[config.mk]
export PLATFORM = asap7
export DESIGN_NAME = amba_axi_read
export DESIGN_NICKNAME = d
export VERILOG_FILES = /design/src/rtl/amba_axi_pkg.sv /design/src/rtl/amba_axi_rfifo.sv /design/src/rtl/amba_axi_read.sv
export SDC_FILE = /design/constraint.sdc
export NUM_CORES = 1
export LEC_CHECK = 0
export BUFFER_PORTS_ARGS = -buffer_cell BUFx2_ASAP7_75t_R
export CAP_MARGIN = 15
export CORE_UTILIZATION = 58
export CORNER = TC
export DETAILED_ROUTE_END_ITERATION = 16
export HOLD_SLACK_MARGIN = 15.0
export PLACE_DENSITY_LB_ADDON = 0.3
export RECOVER_POWER = 100
export SLEW_MARGIN = 20
export SYNTH_ARGS = -nofsm -noshare
export SYNTH_HDL_FRONTEND = slang
export SYNTH_HIERARCHICAL = 1
export SYNTH_MINIMUM_KEEP_SIZE = 0
export SYNTH_SLANG_ARGS = --single-unit
[constraint.sdc]
# times in ps, capacitances in fF
create_clock -name aclk -period 710 [get_ports aclk]
set_input_delay 142 -clock aclk [delete_from_list [all_inputs] [get_ports aclk]]
set_output_delay 142 -clock aclk [all_outputs]
set_load 10 [all_outputs]
[src/rtl/amba_axi_pkg.sv]
// Shared AXI3 initiator definitions: FSM states, fixed AR/AW
// attribute encodings and the read-beat buffer entry layout.
package amba_axi_pkg;

  typedef enum logic [1:0] {
    ST_IDLE,
    ST_ADDR,
    ST_DATA,
    ST_DRAIN
  } axi_state_e;

  localparam logic [2:0] SIZE_WORD     = 3'b010;
  localparam logic [1:0] BURST_INCR    = 2'b01;
  localparam logic [1:0] RESP_OKAY     = 2'b00;
  localparam logic [1:0] LOCK_NORMAL   = 2'b00;
  localparam logic [3:0] CACHE_DEFAULT = 4'b0001;
  localparam logic [2:0] PROT_DEFAULT  = 3'b010;

  typedef struct packed {
    logic [31:0] data;
    logic        last;
    logic        err;
  } rbeat_t;

  localparam int RBEAT_W = $bits(rbeat_t);

endpackage

[src/rtl/amba_axi_rfifo.sv]
// 2-entry synchronous FIFO for read beats {data, last, err}.
// Ports: push/wdata in, pop in, rdata = head entry, count = fill level.
module amba_axi_rfifo
  import amba_axi_pkg::*;
#(
  parameter int W = RBEAT_W
) (
  input  logic         aclk,
  input  logic         aresetn,
  input  logic         push,
  input  logic [W-1:0] wdata,
  input  logic         pop,
  output logic [W-1:0] rdata,
  output logic [1:0]   count
);

  logic [W-1:0] mem0;
  logic [W-1:0] mem1;
  logic         wptr;
  logic         rptr;
  logic         do_push;
  logic         do_pop;

  assign do_push = push & (count != 2'd2);
  assign do_pop  = pop & (count != 2'd0);
  assign rdata   = rptr ? mem1 : mem0;

  always_ff @(posedge aclk or negedge aresetn) begin
    if (!aresetn) begin
      mem0  <= '0;
      mem1  <= '0;
      wptr  <= 1'b0;
      rptr  <= 1'b0;
      count <= 2'd0;
    end else begin
      if (do_push) begin
        if (wptr) mem1 <= wdata;
        else      mem0 <= wdata;
        wptr <= ~wptr;
      end
      if (do_pop) rptr <= ~rptr;
      count <= count + {1'b0, do_push}
                     - {1'b0, do_pop};
    end
  end

endmodule

[src/rtl/amba_axi_read.sv]
// AXI3 read initiator: one INCR burst per AAC request, beats streamed
// to the AAC core through a 2-entry FIFO with last/error marking.
// Ports: aac* request/stream side, ar*/r* AXI3 read channels.
module amba_axi_read
  import amba_axi_pkg::*;
(
  input  logic        aclk,
  input  logic        aresetn,
  input  logic [31:0] aacaddr,
  input  logic [3:0]  aaclen,
  input  logic        aacaddrvalid,
  output logic        aacaddrready,
  output logic [31:0] aacdata,
  output logic        aacdatavalid,
  output logic        aacdatalast,
  output logic        aacerror,
  input  logic        aacdataready,
  output logic [3:0]  arid,
  output logic [31:0] araddr,
  output logic [3:0]  arlen,
  output logic [2:0]  arsize,
  output logic [1:0]  arburst,
  output logic [1:0]  arlock,
  output logic [3:0]  arcache,
  output logic [2:0]  arprot,
  output logic        arvalid,
  input  logic        arready,
  input  logic [3:0]  rid,
  input  logic [31:0] rdata,
  input  logic [1:0]  rresp,
  input  logic        rlast,
  input  logic        rvalid,
  output logic        rready
);

  localparam logic [3:0] ARID = 4'b0010;

  axi_state_e state;
  axi_state_e state_nxt;

  logic [4:0]         cnt;
  logic               err_flag;
  logic [1:0]         fcount;
  logic               push;
  logic               pop;
  logic               beat_bad;
  logic               overrun;
  rbeat_t             wbeat;
  rbeat_t             head;
  logic [RBEAT_W-1:0] head_raw;

  assign arid    = ARID;
  assign arsize  = SIZE_WORD;
  assign arburst = BURST_INCR;
  assign arlock  = LOCK_NORMAL;
  assign arcache = CACHE_DEFAULT;
  assign arprot  = PROT_DEFAULT;

  assign aacaddrready = (state == ST_IDLE);
  // Only registered terms here: the AAC ready must not reach rready.
  assign rready = (state == ST_DATA) & (fcount != 2'd2);

  assign push = rvalid & rready;
  assign pop  = aacdatavalid & aacdataready;

  assign beat_bad = (rresp != RESP_OKAY) | (rid != ARID);
  // Beat index arlen should carry rlast; if not, the burst ran long.
  assign overrun  = (cnt == {1'b0, arlen}) & ~rlast;

  always_comb begin
    wbeat      = '0;
    wbeat.data = rdata;
    wbeat.last = rlast;
    wbeat.err  = err_flag | beat_bad
               | (cnt != {1'b0, arlen});
  end

  amba_axi_rfifo #(.W(RBEAT_W)) u_fifo (
    .aclk    (aclk),
    .aresetn (aresetn),
    .push    (push),
    .wdata   (wbeat),
    .pop     (pop),
    .rdata   (head_raw),
    .count   (fcount)
  );

  assign head         = rbeat_t'(head_raw);
  assign aacdatavalid = (fcount != 2'd0);
  assign aacdata      = head.data;
  assign aacdatalast  = aacdatavalid & head.last;
  assign aacerror     = aacdatalast & head.err;

  always_ff @(posedge aclk or negedge aresetn) begin
    if (!aresetn) state <= ST_IDLE;
    else          state <= state_nxt;
  end

  always_comb begin
    state_nxt = state;
    unique case (state)
      ST_IDLE:  if (aacaddrvalid) state_nxt = ST_ADDR;
      ST_ADDR:  if (arready) state_nxt = ST_DATA;
      ST_DATA:  if (push & rlast) state_nxt = ST_DRAIN;
      ST_DRAIN: begin
        if ((fcount == 2'd0) ||
            ((fcount == 2'd1) && pop))
          state_nxt = ST_IDLE;
      end
      default:  state_nxt = ST_IDLE;
    endcase
  end

  always_ff @(posedge aclk or negedge aresetn) begin
    if (!aresetn) begin
      araddr   <= '0;
      arlen    <= '0;
      arvalid  <= 1'b0;
      cnt      <= '0;
      err_flag <= 1'b0;
    end else begin
      if ((state == ST_IDLE) && aacaddrvalid) begin
        araddr   <= aacaddr & 32'hFFFF_FFFC;
        arlen    <= aaclen;
        arvalid  <= 1'b1;
        cnt      <= '0;
        err_flag <= 1'b0;
      end
      if ((state == ST_ADDR) && arready)
        arvalid <= 1'b0;
      if (push) begin
        cnt      <= cnt + 5'd1;
        err_flag <= err_flag | beat_bad | overrun;
      end
    end
  end

endmodule

==> flow_summary_export.csv, run 1 <==
group,metric,value,unit
detailed_routing,wire_per_inst,1.65,µm
sta,tightest_slew,288,ps
global_routing,gr-usage-m4,5.18,%
clock_network,path_clk_slew,13,ps
clock_network,cts_tree,"built",
clock_network,clock-sinks,115,
finish,final_area,105,µm²
global_routing,grt.overflow.total,0,
finish,finish.net_count,933,
synthesis,synthTopCellsByArea,"DFFASRHQNx1 (51%), OA21x2 (8.5%), NAND2x1 (7.4%), AO21x1 (5.7%), INVx1 (4.3%)",
global_routing,grt_pass1_wl,2590,µm
power,pwr-share-comb,54.7,%
clock_network,hold_buffers,0,
worst_setup_path,critPathMaxFanout,36,
place,portBuffers,150,
job,drv_cap,0,
worst_setup_path,worstSetupPathType,"flip-flop to flip-flop",
synthesis,yosys_most_used_dff,"DFFASRHQNx1",
detailed_routing,wl_m2,516,µm
detailed_routing,via_per_inst,6.11,
detailed_routing,drc,0,
worst_setup_path,startpoint,"u_fifo/count[1]",
power,ir_worst_vdd,0.00348,V
run_status,status,"complete, no violations",
synthesis,synth.distinct_cells,34,
clock_network,insertion_delay,81,ps
detailed_routing,postRouteAntennaNets,0,
global_routing,grt_util_all_layers,10.0,%
clock_network,root_buffer,"BUFx4",
worst_setup_path,r2r_start,"u_fifo/count[1]",
synthesis,synth.most_common_cell,"DFFASRHQNx1",
place,gp_congestion,0.568,
sta,rsz0062_at_grt,"false",
floorplan,core,143,µm²
detailed_routing,routed-wl-m3,760,µm
place,dp_hpwl,1150,µm
sta,clock.fmax,1850,MHz
global_routing,grt_pass1_vias,5979,
global_routing,m3_usage,20.2,%
power,p_int,727,µW
synthesis,synthCells,597,
power,power.switching,607,µW
finish,syn2layout_area_growth,23.4,%
detailed_routing,drt_iter0_markers,117,
clock_network,ctsResizeCount,0,
global_routing,grt_use_m2,19.4,%
detailed_routing,drt_wl_total,1570,µm
global_routing,grt_max_degree,67,
clock_network,postCtsSetupRepairBufs,0,
power,pwr-share-clk,16.4,%
clock_network,cts_made_buffers,17,
hold_path,worstHoldStart,"araddr[4]",
sta,relSlewSlack,9.99,%
floorplan,die_w,14.1,µm
synthesis,syn_avg_cell_area,0.142,µm²
floorplan,ioPinCount,173,
sta,hold_viol,0,
hold_path,hold_class,"flip-flop to flip-flop",
synthesis,ys.warnings.count,33,
synthesis,netlist_top_cells_count,"DFFASRHQNx1 (115), INVx1 (83), NAND2x1 (72), OA21x2 (71), AO21x1 (55)",
synthesis,syn-cell-area,85.0,µm²
synthesis,ys_ff_latch,115,
synthesis,synth_top_area_share,51.3,%
floorplan,dieArea,199,µm²
synthesis,synth_seq_area_share,51.3,%
sta,finalSetupTns,0,ps
sta,period_needed,542,ps
sta,finalSetupViolCount,0,
clock_network,clockBufferDepth,2,
detailed_routing,wl_m4,197,µm
floorplan,die_y,14.1,µm
power,power_density,12700,mW/mm²
synthesis,yosys.area.top_type,"DFFASRHQNx1",
finish,antennaDiodeCount,0,
sta,finalClockSkew,4.60,ps
floorplan,initial_core_util,59.4,%
worst_setup_path,start_kind,"flip-flop",
power,p_leak,71.3,nW
sta,drv_slew,0,
detailed_routing,vias,5820,
finish,nFillCells,710,
place,placed_area,99.8,µm²
global_routing,top_usage_layer,"M3",
power,switching_share,45.5,%
clock_network,htree_levels,4,
floorplan,rows,44,
finish,drive_above_1_share,40.1,%
worst_setup_path,crit_arrival,603,ps
sta,period_share,76.3,%
power,seq_power_share,28.8,%
worst_setup_path,crit_path_end_kind,"flip-flop",
worst_setup_path,worstPathRequired,771,ps
detailed_routing,first_pass_iters,3,
synthesis,async_flop_share,100,%
## sequential cells by signal (all words and copies together), names as in the netlist, 2 cells and up
signal,cells
araddr,30
arlen,4
cnt,5
state,2
u_fifo/count,2
u_fifo/mem0,34
u_fifo/mem1,34
## cells by family after synthesis
| group | count (synthesis) | share of synthesized area, % |
|---|---|---|
| AO/OA/AOI/OAI | 168 | 19.7 |
| AND/OR/NAND/NOR | 168 | 17.5 |
| buffers and inverters | 140 | 10.8 |
| flip-flops | 115 | 51.3 |
| XOR/XNOR | 3 | 0.566 |
| other | 3 | 0.154 |
## path summary, 6_finish.rpt
path,endpoint,slack (ps),depth (start not counted)
worst max-delay path,u_fifo/mem1[9],168,9
worst min-delay path,araddr[4],70,2
worst max register to register,u_fifo/mem1[9],168,9
worst min register to register,araddr[4],70,2
max in group asynchronous,araddr[22],384,2
min in group asynchronous,u_fifo/mem0[17],100,1
## per-stage QoR
step | instances | setup WS [ps] | hold WS, ps | power (mW) | utilization, %
floorplan | 729 | 343 | 68.8 | 1.01 | -
global placement | 919 | 248 | 69.8 | 1.11 | 69.6
detailed placement | 921 | 242 | 69.5 | 1.12 | 69.8
CTS | 953 | 246 | 69.8 | 1.34 | 73.5
global route | 953 | 149 | 72.1 | 1.37 | 73.3
finish | 953 | 168 | 70.0 | 1.33 | 73.3
## cell usage in the layout (no fill, tap or decap), drive strengths merged
master | synthesis | final
AND2 | 41 | 41
AND3 | 10 | 10
AND4 | 1 | 1
AO21 | 85 | 85
AO211 | 1 | 1
AO32 | 1 | 1
AOI22 | 1 | 1
BUF | 53 | 183
DFFASRHQN | 115 | 115
INV | 87 | 93
NAND2 | 73 | 73
NAND3 | 1 | 1
NOR2 | 34 | 34
OA21 | 71 | 71
OA211 | 5 | 5
OA222 | 1 | 1
OAI21 | 3 | 3
OR2 | 3 | 3
OR3 | 2 | 2
OR4 | 3 | 3
TIEHI | 2 | 120
TIELO | 1 | 15
XNOR2 | 1 | 1
XOR2 | 2 | 2
## layer usage
layer  vias up  part of all wire [%]
M1        2235                     -
M2        3109                    33
M3         370                    48
M4         106                    13
M5           0                   6.1
M6           0                     0
M7           -                     0
## area by class of cell
class,count,area (µm²),share of cell area (%)
well taps,88,2.57,2.45
clock inverters,6,0.452,0.431
flip-flops and latches,115,43.6,41.6
tie cells,135,5.90,5.63
inverters,87,3.92,3.74
multi-input cells,339,32.0,30.6
repair buffers,157,11.5,11.0
clock buffers,26,4.86,4.63
## critical path, stage by stage (launching register included)
cell	delay [ps]
DFFASRHQNx1	73
INVx1	42
INVx1	15
OA211x2	43
NAND2x1	31
INVx1	36
INVx1	33
AO211x2	86
BUFx2	107
OA21x2	46
## power groups by stage
stage	clock network (mW)	logic, mW	registers, mW
6_report	0.219	0.730	0.385
5_1_grt	0.228	0.755	0.390
4_1_cts	0.221	0.735	0.385
3_5_place_dp	0	0.733	0.389
3_3_place_gp	0	0.723	0.386
2_1_floorplan	0	0.637	0.377
(Power assumes the default switching activity.)
==> inputs of run 2 (changes only) <==
- CORE_UTILIZATION: 58 -> 49
- clock period: 710 -> 440 ps (I/O delays scaled with it)
==> run 2 against run 1 <==
  * Clock power rose by 66%
  * Power rose by 62%
  * Sequential share of layout area fell by 0.29 points
  * Worst hold slack got worse by 42 ps
  * Cell area rose by 0.71%
  * Die area rose by 16%
  * Fmax rose by 33%
  * Critical path type unchanged
==> flow_summary_export.csv, run 2 (synthesis results as in run 1) <==
group,metric,value,unit
run_status,status,"complete, no violations",
detailed_routing,drc,0,
finish,antennaDiodeCount,0,
global_routing,grt_util_all_layers,8.91,%
power,power,2.17,mW
sta,period_needed,408,ps
hold_path,hold_class,"primary input to flip-flop",
clock_network,path_clk_slew,13,ps
global_routing,grt_pass1_wl,2640,µm
hold_path,holdPathStages,2,
finish,final_util,62.1,%
worst_setup_path,worstPathRequired,502,ps
clock_network,postCtsSetupRepairBufs,0,
clock_network,hold_buffers,0,
power,p_leak,72.5,nW
sta,finalSetupViolCount,0,
power,ir_worst_vdd,0.00530,V
clock_network,cts_made_buffers,17,
finish,layout_commonest_cell,"BUFx2",
sta,clock.fmax,2450,MHz
floorplan,dieArea,230,µm²
clock_network,ctsResizeCount,0,
floorplan,ioPinCount,173,
floorplan,rows,48,
place,portBuffers,150,
clock_network,htree_levels,4,
global_routing,grt.overflow.total,0,
worst_setup_path,critPathMaxFanout,20,
worst_setup_path,start_kind,"flip-flop",
floorplan,core,170,µm²
detailed_routing,first_pass_iters,3,
detailed_routing,vias,5802,
worst_setup_path,worstSetupPathType,"flip-flop to flip-flop",
sta,drv_slew,0,
finish,final_cell_mix,"BUFx2 (156), TIEHIx1 (120), DFFASRHQNx1 (115)",
finish,finish.net_count,935,
global_routing,grt_max_degree,67,
clock_network,insertion_delay,82,ps
detailed_routing,via_per_inst,6.03,
clock_network,clockBufferDepth,2,
clock_network,cts_tree,"built",
clock_network,clock-sinks,115,
finish,drive_above_1_share,40.3,%
sta,hold_viol,0,
floorplan,die_w,15.2,µm
sta,whs,28.2,ps
global_routing,grt_pass1_vias,5723,
sta,relSlewSlack,11.2,%
job,drv_cap,0,
sta,tightest_slew,284,ps
worst_setup_path,rr_worst_depth,9,
power,power_density,20500,mW/mm²
sta,finalSetupTns,0,ps
place,dp_hpwl,1180,µm
detailed_routing,postRouteAntennaNets,0,
worst_setup_path,crit_path_end_kind,"flip-flop",
sta,period_share,92.7,%
detailed_routing,drt_iter0_markers,109,
sta,finalClockSkew,4.50,ps
worst_setup_path,crit_arrival,470,ps
floorplan,die_y,15.2,µm
place,gp_congestion,0.541,
finish,reg_top3,"u_fifo/mem0: 34 flops, u_fifo/mem1: 34 flops, araddr: 30 flops",
detailed_routing,drt_wl_total,1620,µm
finish,nFillCells,915,
detailed_routing,wire_per_inst,1.68,µm
sta,rsz0062_at_grt,"false",
finish,syn2layout_area_growth,24.3,%
floorplan,initial_core_util,50.0,%
clock_network,root_buffer,"BUFx4",
-- run 2: critical path, cell delays in order, from the launching register on --
cell and delay [ps]:
DFFASRHQNx1 72, INVx1 42, INVx1 14, OA211x2 42, NAND2x1 36, INVx4 19, OA211x2 64, BUFx3 50
NOR2x1 19, AO21x2 20
-- run 2: worst paths after layout --
check	start	endpoint	slack [ps]
max reg2reg	u_fifo/count[1]	u_fifo/mem0[27]	32
max	u_fifo/count[1]	u_fifo/mem0[27]	32
min	rdata[23]	u_fifo/mem0[25]	28
max in group asynchronous	aresetn	arlen[3]	164
min reg2reg	araddr[5]	araddr[5]	70
min in group asynchronous	aresetn	araddr[26]	35
-- run 2: report_power, final --
group          switching, mW  internal (mW)  total, mW
sequential             0.103          0.517      0.621
combinational          0.753          0.430       1.18
clock                  0.126          0.237      0.363
-- run 2: area by class of cell --
| cell class | instances | area [µm²] | area share [%] |
|---|---|---|---|
| tie | 135 | 5.90 | 5.59 |
| inverter | 87 | 3.97 | 3.76 |
| clock inverter | 5 | 0.394 | 0.373 |
| tap | 96 | 2.80 | 2.65 |
| multi-input combinational | 339 | 32.0 | 30.3 |
| clock buffer | 26 | 5.02 | 4.75 |
| timing repair buffer | 159 | 11.9 | 11.3 |
| sequential | 115 | 43.6 | 41.3 |
-- run 2: per-layer routing --
metal,track usage (%),vias up,wire [µm]
M7,0,-,0
M4,5.40,86,211
M2,18.7,3095,577
M6,0,0,0
M3,16.7,383,762
M5,3.38,0,69
M1,-,2238,-
-- run 2: stage by stage --
stage,worst slack [ps],cell area [µm²],std cells
2_1_floorplan,96.8,90.8,729
3_5_place_dp,69.0,100,931
3_3_place_gp,76.9,100,931
5_1_grt,16.8,106,962
6_report,32.3,106,962
4_1_cts,40.1,106,962
==> inputs of run 3 (changes only) <==
--- a/config.mk
+++ b/config.mk
@@ -10,8 +10,10 @@
 export CORE_UTILIZATION = 49
 export CORNER = TC
+export CTS_CLUSTER_DIAMETER = 30
 export DETAILED_ROUTE_END_ITERATION = 16
 export HOLD_SLACK_MARGIN = 15.0
 export PLACE_DENSITY_LB_ADDON = 0.3
 export RECOVER_POWER = 100
+export SETUP_SLACK_MARGIN = 50.0
 export SLEW_MARGIN = 20
 export SYNTH_ARGS = -nofsm -noshare
==> constraint.sdc (replaced) <==
# times in ps, capacitances in fF
create_clock -name aclk -period 440 [get_ports aclk]
set_input_delay 44 -clock aclk [delete_from_list [all_inputs] [get_ports aclk]]
set_output_delay 44 -clock aclk [all_outputs]
set_load 10 [all_outputs]
==> run 3 against run 2 <==
  * The run now ends with max-slew violations unresolved
  * Sequential share of layout area is 3.8 points lower
  * Die area stayed put
  * Clock power is 4% higher
  * Core utilization is 6.3 points higher
  * Count of clock-buffer cells in the layout is 2 higher
  * Fmax is 4.1% higher
  * Via count is 12% higher
==> flow_summary_export.csv, run 3 (synthesis results as in run 1) <==
group,metric,value,unit
detailed_routing,routed-wl-m3,867,µm
power,ir_worst_vdd,0.00426,V
run_status,violations,"max-slew violations",
sta,worst_slack,48.2,ps
power,power_density,19000,mW/mm²
sta,period_share,89.1,%
detailed_routing,postRouteAntennaNets,0,
detailed_routing,wl_m2,613,µm
finish,drive_above_1_share,48.9,%
sta,finalSetupViolCount,0,
hold_path,hold_class,"primary input to flip-flop",
clock_network,path_clk_slew,13,ps
finish,reg_top3,"u_fifo/mem0: 34 flops, u_fifo/mem1: 34 flops, araddr: 30 flops",
worst_setup_path,worstReg2RegEnd,"u_fifo/mem0[7]",
global_routing,grt_max_degree,77,
floorplan,ioPinCount,173,
clock_network,root_buffer,"BUFx4",
detailed_routing,wire_per_inst,1.61,µm
clock_network,postCtsSetupRepairBufs,0,
sta,clock.fmax,2550,MHz
finish,final_cell_mix,"BUFx2 (300), TIEHIx1 (120), DFFASRHQNx1 (115)",
clock_network,ctsResizeCount,0,
detailed_routing,first_pass_iters,3,
worst_setup_path,cpMaxStageDelayCell,"DFFASRHQNx1",
sta,finalClockSkew,5.22,ps
sta,rsz0062_at_grt,"false",
worst_setup_path,path_cells,"INVx1 > INVx1 > OA211x2 > NAND2x2 > INVx4 > OA211x2 > BUFx6f > NOR2x1 > AO21x2",
sta,tightest_slew,382,ps
sta,finalSetupTns,0,ps
worst_setup_path,startpoint,"u_fifo/count[1]",
finish,syn2layout_area_growth,36.8,%
floorplan,die_y,15.2,µm
sta,drv_slew,77,
worst_setup_path,start_kind,"flip-flop",
clock_network,insertion_delay,82,ps
clock_network,htree_levels,4,
detailed_routing,top_layer_used,"M5",
job,drv_cap,0,
sta,relSlewSlack,-19.2,%
worst_setup_path,crit_path_end_kind,"flip-flop",
clock_network,cts_made_buffers,17,
detailed_routing,vias,6515,
finish,finish.net_count,1078,
worst_setup_path,cp-endpoint,"u_fifo/mem0[7]",
floorplan,core,170,µm²
sta,period_needed,392,ps
detailed_routing,drt_iter0_markers,122,
sta,hold_viol,0,
worst_setup_path,rr_worst_depth,9,
detailed_routing,drc,0,
floorplan,rows,48,
clock_network,hold_buffers,141,
worst_setup_path,regToRegSetupSlack,48,ps
worst_setup_path,worst-path-stages,9,
finish,antennaDiodeCount,0,
worst_setup_path,critPathMaxFanout,27,
worst_setup_path,slowest_delay,72,ps
detailed_routing,wl_m4,226,µm
global_routing,grt_pass1_wl,2950,µm
floorplan,dieArea,230,µm²
hold_path,holdPathStages,4,
worst_setup_path,critPathTopFamily,"compound AO/OA/AOI/OAI gates",
finish,layout_commonest_cell,"BUFx2",
global_routing,grt.overflow.total,0,
run_status,status,"complete, but fails checks",
floorplan,die_w,15.2,µm
clock_network,clockBufferDepth,2,
worst_setup_path,worstSetupPathType,"flip-flop to flip-flop",
place,dp_hpwl,1170,µm
place,portBuffers,150,
worst_setup_path,worstPathRequired,501,ps
worst_setup_path,r2r_start,"u_fifo/count[1]",
clock_network,clock-sinks,115,
worst_setup_path,crit_arrival,453,ps
power,p_leak,82.7,nW
floorplan,initial_core_util,50.0,%
detailed_routing,via_per_inst,5.89,
detailed_routing,drt_wl_total,1780,µm
place,gp_congestion,0.549,
place,place_ws,75.7,ps
global_routing,grt_util_all_layers,9.78,%
global_routing,grt_pass1_vias,6605,
clock_network,cts_tree,"built",
worst_setup_path,worst-path-buf-inv,4,
## run 3: how the worst min path moves through the flow
stage / start / endpoint / slack, ps
3_3_place_gp: aresetn / araddr[28] / 63
4_1_cts: aacaddr[29] / araddr[29] / 15
3_5_place_dp: aresetn / araddr[28] / 63
5_1_grt: aacaddr[4] / araddr[4] / 15
6_report: aacaddr[4] / araddr[4] / 19
2_1_floorplan: aresetn / araddr[10] / 23
## run 3: power by group
part / switching, mW / internal (mW)
clock network: 0.126 / 0.251
logic: 0.762 / 0.446
registers: 0.105 / 0.517
## run 3: worst min-delay path, stage by stage
cell and delay (ps):
BUFx2 15, BUFx2 17, AND2x2 19, AO21x1 18
## run 3: layer usage
metal	track usage (%)	vias up
M5	3.25	0
M7	0	-
M3	19.6	433
M6	0	0
M2	20.1	3474
M1	-	2525
M4	5.24	83
## run 3: final cells by class
cell class	instances	area (µm²)
clock inverter	4	0.321
clock buffer	28	5.37
timing repair buffer	302	22.2
fill	812	53.8
tie	135	5.90
tap	96	2.80
sequential	115	43.6
inverter	87	3.97
multi-input combinational	339	32.1
## run 3: stage by stage
step	total power, mW	util [%]	instance area [µm²]	hold slack [ps]	instances
after floorplan	1.64	-	90.8	22.8	729
after global placement	1.80	59.1	100	62.9	932
after detailed placement	1.81	59.1	100	62.9	932
after CTS	2.21	68.5	116	15.2	1105
after global routing	2.27	68.4	116	15.1	1106
final	2.21	68.4	116	18.8	1106
